File: src/rtl/instr_mem_loadable.sv
// Instruction memory with a one-cycle synchronous fetch port and a byte-serial
// little-endian program-load port. Fetch is blocked while a load is running.
module instr_mem_loadable #(
  parameter int unsigned ADDR_W = 8
) (
  input  logic              clk,
  input  logic              reset,
  input  logic              fetch_en,
  input  logic [ADDR_W-1:0] A,
  output logic [31:0]       RD,
  output logic              rd_valid,
  output logic              misaligned,
  input  logic              ld_start,
  input  logic              ld_valid,
  input  logic [7:0]        ld_data,
  input  logic              ld_last,
  output logic              ld_ready,
  output logic              load_busy,
  output logic              load_err,
  output logic [ADDR_W-2:0] words_loaded
);

  localparam int unsigned IDX_W = ADDR_W - 2;
  localparam int unsigned CNT_W = ADDR_W - 1;
  localparam int unsigned DEPTH = 1 << IDX_W;

  typedef enum logic [0:0] {
    ST_IDLE = 1'b0,
    ST_LOAD = 1'b1
  } state_t;

  state_t             r_state;
  state_t             w_state_next;
  logic               w_fetch;
  logic               w_accept;

  logic [31:0]        r_mem [DEPTH];
  logic [DEPTH-1:0]   r_bitmap;
  logic [CNT_W-1:0]   r_ptr;
  logic [1:0]         r_byte_cnt;
  logic [31:0]        r_asm;
  logic               r_load_err;
  logic [31:0]        r_rd;
  logic               r_rd_valid;
  logic               r_misaligned;

  logic [31:0]        w_asm_next;
  logic               w_word_done;
  logic               w_full;
  logic               w_mem_we;
  logic [IDX_W-1:0]   w_wr_idx;
  logic [IDX_W-1:0]   w_rd_idx;

  // State register
  always_ff @(posedge clk) begin
    if (reset) begin
      r_state <= ST_IDLE;
    end else begin
      r_state <= w_state_next;
    end
  end

  // Next-state and per-cycle fetch/accept decisions
  always_comb begin
    w_state_next = r_state;
    w_fetch      = 1'b0;
    w_accept     = 1'b0;
    case (r_state)
      ST_IDLE: begin
        w_fetch = fetch_en;
        if (ld_start) begin
          w_state_next = ST_LOAD;
        end
      end
      ST_LOAD: begin
        // ld_start restarts the load; any byte on that cycle is dropped
        if (!ld_start && ld_valid) begin
          w_accept = 1'b1;
          if (ld_last) begin
            w_state_next = ST_IDLE;
          end
        end
      end
      default: w_state_next = ST_IDLE;
    endcase
  end

  // Byte assembly and write-enable generation
  always_comb begin
    w_asm_next  = r_asm | (32'(ld_data) << {r_byte_cnt, 3'b000});
    w_word_done = w_accept & ((r_byte_cnt == 2'd3) | ld_last);
    w_full      = (r_ptr == CNT_W'(DEPTH));
    w_mem_we    = w_word_done & ~w_full;
    w_wr_idx    = r_ptr[IDX_W-1:0];
    w_rd_idx    = A[ADDR_W-1:2];
  end

  // Load bookkeeping: pointer, byte lane, assembly, bitmap, overflow flag
  always_ff @(posedge clk) begin
    if (reset || ld_start) begin
      r_ptr      <= '0;
      r_byte_cnt <= 2'd0;
      r_asm      <= 32'd0;
      r_bitmap   <= '0;
      r_load_err <= 1'b0;
    end else if (w_accept) begin
      r_byte_cnt <= w_word_done ? 2'd0 : r_byte_cnt + 2'd1;
      r_asm      <= w_word_done ? 32'd0 : w_asm_next;
      if (w_word_done) begin
        if (w_full) begin
          r_load_err <= 1'b1;
        end else begin
          r_ptr              <= r_ptr + CNT_W'(1);
          r_bitmap[w_wr_idx] <= 1'b1;
        end
      end
    end
  end

  // Storage array; no reset, validity tracked by the bitmap
  always_ff @(posedge clk) begin
    if (w_mem_we) begin
      r_mem[w_wr_idx] <= w_asm_next;
    end
  end

  // Registered fetch port
  always_ff @(posedge clk) begin
    if (reset) begin
      r_rd         <= 32'd0;
      r_rd_valid   <= 1'b0;
      r_misaligned <= 1'b0;
    end else if (w_fetch) begin
      r_rd_valid <= 1'b1;
      if (A[1:0] != 2'b00) begin
        r_rd         <= 32'd0;
        r_misaligned <= 1'b1;
      end else begin
        r_rd         <= r_bitmap[w_rd_idx] ? r_mem[w_rd_idx] : 32'd0;
        r_misaligned <= 1'b0;
      end
    end else begin
      r_rd_valid   <= 1'b0;
      r_misaligned <= 1'b0;
    end
  end

  assign RD           = r_rd;
  assign rd_valid     = r_rd_valid;
  assign misaligned   = r_misaligned;
  assign ld_ready     = (r_state == ST_LOAD);
  assign load_busy    = (r_state == ST_LOAD);
  assign load_err     = r_load_err;
  assign words_loaded = r_ptr;

endmodule

File: config.mk
export PLATFORM = asap7
export DESIGN_NAME = instr_mem_loadable
export DESIGN_NICKNAME = d
export VERILOG_FILES = /design/src/rtl/instr_mem_loadable.sv
export SDC_FILE = /design/constraint.sdc
export NUM_CORES = 2
export LEC_CHECK = 0
export BUFFER_PORTS_ARGS = -buffer_cell BUFx2_ASAP7_75t_R
export CORE_ASPECT_RATIO = 1.1
export CORE_UTILIZATION = 57
export CORNER = TC
export DETAILED_ROUTE_END_ITERATION = 7
export GPL_ROUTABILITY_DRIVEN = 0
export PLACE_DENSITY = 0.75
export RECOVER_POWER = 25
export SYNTH_ARGS = -nofsm -noshare
export SYNTH_HDL_FRONTEND = slang
export SYNTH_SLANG_ARGS = --single-unit
File: constraint.sdc
# times in ps, capacitances in fF
create_clock -name clk -period 770 [get_ports clk]
set_input_delay 38.5 -clock clk [delete_from_list [all_inputs] [get_ports clk]]
set_output_delay 38.5 -clock clk [all_outputs]
set_load 5 [all_outputs]
# Yosys cells after proc, flatten, opt, wreduce, memory -nomap -nowiden
# Memories as Yosys holds them, arrays and structs flattened.
# Cells that the tools add are included.
# Widths: inputs -> output; s select.
# word_totals
ff_bits	141
latchBits	0
ramBits	2048
mem_bits_ro	0
input_bits	22
output_inout_bits	44
wordCells	53
memories	1
# op_classes
add_sub_neg	2
n_mul	0
div_mod_pow	0
magnitude_cmp	3
eq_ne	2
n_shift	1
n_mux	19
n_bitwise	8
n_reduce_logical	8
# memory_table
memory	words	word_bits	rd	rd_ports_with_merged_regs	write_ports	line	rtl
r_mem	64	32	1	0	1	37	logic [31:0] r_mem [DEPTH];
# ops
cell	count
$mux 32	3
$or 64x64->64	1
$or 32x32->32	1
$shl 8x5->32	1
$lt 6x7->1 const B	2
$mux 1	12
$add 7x1->7 const B	1
$eq 7x7->1 const B	1
$bmux 1 s6	1
$demux 1 s6	1
$ge 6x1->1 const B	1
$reduce_and 3->1	2
$not 1->1	3
$add 2x1->2 const B	1
$and 1x1->1	2
$eq 2x2->1 const B	1
$logic_and 1x1->1	2
$mux 2	1
$pmux 1 s2	1
$reduce_bool 2->1	1
$reduce_or 2->1	1
$logic_not 1->1	1
$logic_or 1x1->1	1
$or 1x1->1	1

# Logic depth before layout (Yosys ltp)
# depth
word_depth	8
ltp_mapped	11
depth_no_buf	7

# Worst setup path after synthesis
# No wires, ideal clock.
# synth_path
path_kind	register to register
startpoint	register r_byte_cnt[0]
endpoint	memory r_mem[47][22]
setup_ps	18.1
t_arrival_ps	342.3
required_time_ps	751.9
slack_ps	409.6
path_stages_with_launch	10
path_buffers	2
period_less_slack_ps	360.4
path_cell_list	DFFHQNx1 NOR2x2 NOR2x2 OR3x1 OR4x1 OR2x2 BUFx3 BUFx4f NAND2x1 OA21x2
# synth_via
elab_chain_len	6
word_cells_on_any_way	8
cone_classes	eq/ne: 1; shift: 1; mux: 2; bitwise: 4
# synth_rtl
element	line	rtl
from (decl)	40	logic [1:0] r_byte_cnt;
from (signal assigned)	107	r_byte_cnt <= w_word_done ? 2'd0 : r_byte_cnt + 2'd1;
$eq 2x2->1	91	w_word_done = w_accept & ((r_byte_cnt == 2'd3) | ld_last);
$or 1x1->1	91	
$and 1x1->1	91	
$and 1x1->1	93	w_mem_we = w_word_done & ~w_full;
$mux 1	122	if (w_mem_we) begin
$mux 1 (not written as such)	123	r_mem[w_wr_idx] <= w_asm_next;
to (decl)	37	
# Parallel ways exist; a longest one is shown, timed or not.

# Final worst setup path
# layout_path
startpoint	register r_ptr[3] (netlist: words_loaded[3])
endpoint	memory r_mem[48][25]
# layout_via
elab_chain_len	5
# layout_rtl
element	line	rtl
from (decl)	39	logic [CNT_W-1:0] r_ptr;
from (signal assigned)	113	r_ptr <= r_ptr + CNT_W'(1);
$eq 7x7->1	92	w_full = (r_ptr == CNT_W'(DEPTH));
$not 1->1 (no source line)	--	
$and 1x1->1	93	
$mux 1	122	
$mux 1 (not written as such)	123	
# Parallel ways exist; a longest one is shown, timed or not.

==> impl_metrics.tcl <==
set metrics [dict create \
    ys_seq_area_frac 0.435 \
    path_common_cell "AND3x1" \
    drive_above_1_share 0.376 \
    violations "max-slew violations" \
    via_count 101526 \
    clkTransAtPathRegs_ps 18 \
    track_usage 0.156 \
    arrival_ps 729 \
    p_sw_w 0.00157 \
    combPwrFrac 0.086 \
    ios 66 \
    worst_slew_pin_slew_ps 468 \
    min_period_over_period 0.824 \
    drt-total-wl_mm 37.6 \
    die_h_um 55.2 \
    yosysTopAreaCell "DFFHQNx1" \
    synth_ff_type "DFFHQNx1" \
    area_growth_syn_to_layout_pct 1.67 \
    fin_tns_setup_ps 0 \
    overflow 0 \
    place_ws_ps 125 \
    fin_crit_ps 634 \
    power_density_mw_per_mm2 4780 \
    diodes 0 \
    p_sw_frac 0.221 \
    cts_tree "built" \
    drt_iter0_drc 2707 \
    grt_max_degree 157 \
    clock_skew_ps 18.5 \
    yosysWarnings 1 \
    max_stage_delay_ps 133 \
    grt_pass1_vias 86834 \
    wl_m4_mm 5.26 \
    hold_viol 0 \
    async_reset_ff_frac 0 \
    rsz0062_at_grt "no" \
    dr_wl_m3_mm 18.6 \
    synth_area_mm2 0.00147 \
    final_common_cell "NAND2x1" \
    ys_seq_elements 2189 \
    cts_buffers 112 \
    clkPwrFrac 0.419 \
    cts_buffer_depth 3 \
    endpoint_kind "flop" \
    holdPathStages 4 \
    fp.dieW_um 50.4 \
    wl_m2_mm 12.9 \
    pwr-share-seq 0.495 \
    initial_utilization 0.573 \
    critical_path_class "flop to flop" \
    cts_sinks 2189 \
    netlist.area_leader.share 0.435 \
    portBuffers 65 \
    cts_setup_buffers 0 \
    slew_headroom -0.462 \
    status "complete, but fails checks" \
    hold_path_class "input port to flop" \
    critPathLaunchType "flop" \
    peakVddDrop_v 0.00311 \
    ant_nets 0 \
    internal_power_w 0.00555 \
    max_cap_violations 0 \
    fmax_mhz 1580 \
    finalMaxSlewViolations 1205 \
    ys_types 41 \
    setup_viol 0 \
    r2r_cells 8 \
    wl_per_cell_um 3.40 \
    cp.required_ps 865 \
    crit_slowest_cell "NAND2x1" \
    synth_area_leaders "DFFHQNx1 44%, NAND2x1 16%, OA21x2 14%" \
    fin_ws_ps 136 \
    top_layer "M7" \
    dieArea_mm2 0.00278 \
    clkLatencyLatePin_ps 117 \
    h-tree-depth 3 \
    path_cells "AND3x1, AND3x1, NOR3x1, AND4x1, BUFx3, NAND2x1, BUFx6f, OA21x2" \
    routed_via_density 9.18 \
    worstPathMaxFanout 50 \
    avgSynthCellArea_um2 0.131 \
    detail_route.first_pass.iterations 7 \
    grt_pass1_wl_mm 53.8 \
    syn_nets 11200 \
    fp-row-count 196 \
    coreArea_mm2 0.00256 \
    dp_hpwl_mm 21.5 \
    synthCells 11178 \
    cts-root-buf "BUFx16f" \
    fin_nets 10505 \
    final_cell_mix "2676 x NAND2x1, 2189 x DFFHQNx1, 2063 x OA21x2" \
    p_leak_nw 1480 \
    drc 0 \
]
-- power by group through the flow --
stage | sequential (W) | clock (W) | combinational, W
floorplan | 0.00363 | 0 | 0.000521
detailed placement | 0.00364 | 0 | 0.000595
global placement | 0.00364 | 0 | 0.000591
finish | 0.00353 | 0.00298 | 0.000610
CTS | 0.00354 | 0.00298 | 0.000601
global route | 0.00353 | 0.00307 | 0.000629
-- Yosys cell counts (65+ instances only) --
cell      number
OA21x2      2063
BUFx3        161
DFFHQNx1    2189
OA33x2        65
OR2x2        226
OA211x2      773
NAND2x1     2674
AOI211x1     142
AOI21x1       78
AO21x1       457
AND2x2       241
BUFx2        942
OR4x1        117
INVx1        672
-- stage by stage --
stage	instances	hold slack [ps]	area, µm²	power (W)	util
floorplan	11178	46.4	1470	0.00415	-
global placement	10824	53.0	1430	0.00423	0.557
detailed placement	10824	52.1	1430	0.00424	0.557
CTS	11056	0.450	1490	0.00711	0.583
global route	11060	9.27	1490	0.00723	0.583
finish	11060	17.6	1490	0.00712	0.583
-- worst max-delay path: cells and delay by family, from the launching register on --
kind	cells	cell delay [ps]
DFF	1	98
buffers and inverters	2	107
and+or+nand+nor	5	317
AOI/OAI and AO/OA	1	37
-- cell type report --
class | count | area (µm²)
Fill cell | 12281 | 1070
Sequential cell | 2189 | 638
Clock inverter | 28 | 3.30
Clock buffer | 172 | 60.9
Multi-Input combinational cell | 7191 | 714
Inverter | 676 | 29.8
Timing Repair Buffer | 313 | 31.0
Tap cell | 491 | 14.3
-- routing by layer --
metal	vias up	track usage
M6	10	0.000132
M5	30	0.0233
M2	57133	0.369
M7	-	0.000674
M3	7696	0.328
M1	36065	-
M4	592	0.0372
-- cell families (layout without fill, tap and decap cells) --
logic type | after synthesis | count (layout) | share of synthesized area
simple gates | 3405 | 3405 | 0.205
flops | 2189 | 2189 | 0.435
xor+xnor | 3 | 3 | 0.000338
compound gates | 3783 | 3783 | 0.281
buf+inv | 1798 | 1189 | 0.0785
-- path summary, 6_finish.rpt --
path / start / to / slack [ps]
setup / recovery: words_loaded[3] / r_mem[48][25] / 136
hold / removal: A[6] / RD[6] / 18
setup reg to reg: words_loaded[3] / r_mem[48][25] / 136
hold reg to reg: r_bitmap[49] / r_bitmap[49] / 53
-- flip-flops by register name, indices dropped and copies added, names as in the netlist, 2 cells and up --
signal and flops:
RD 32, r_mem 2048, r_byte_cnt 2, words_loaded 7, r_asm 32, r_bitmap 64
-- timing repair --
action	4_1_cts	5_1_grt
hold buffers	32	0
endpoints found under the hold margin	44	0
gates resized for setup	0	0
No activity file was read; power rests on OpenSTA's default activity.
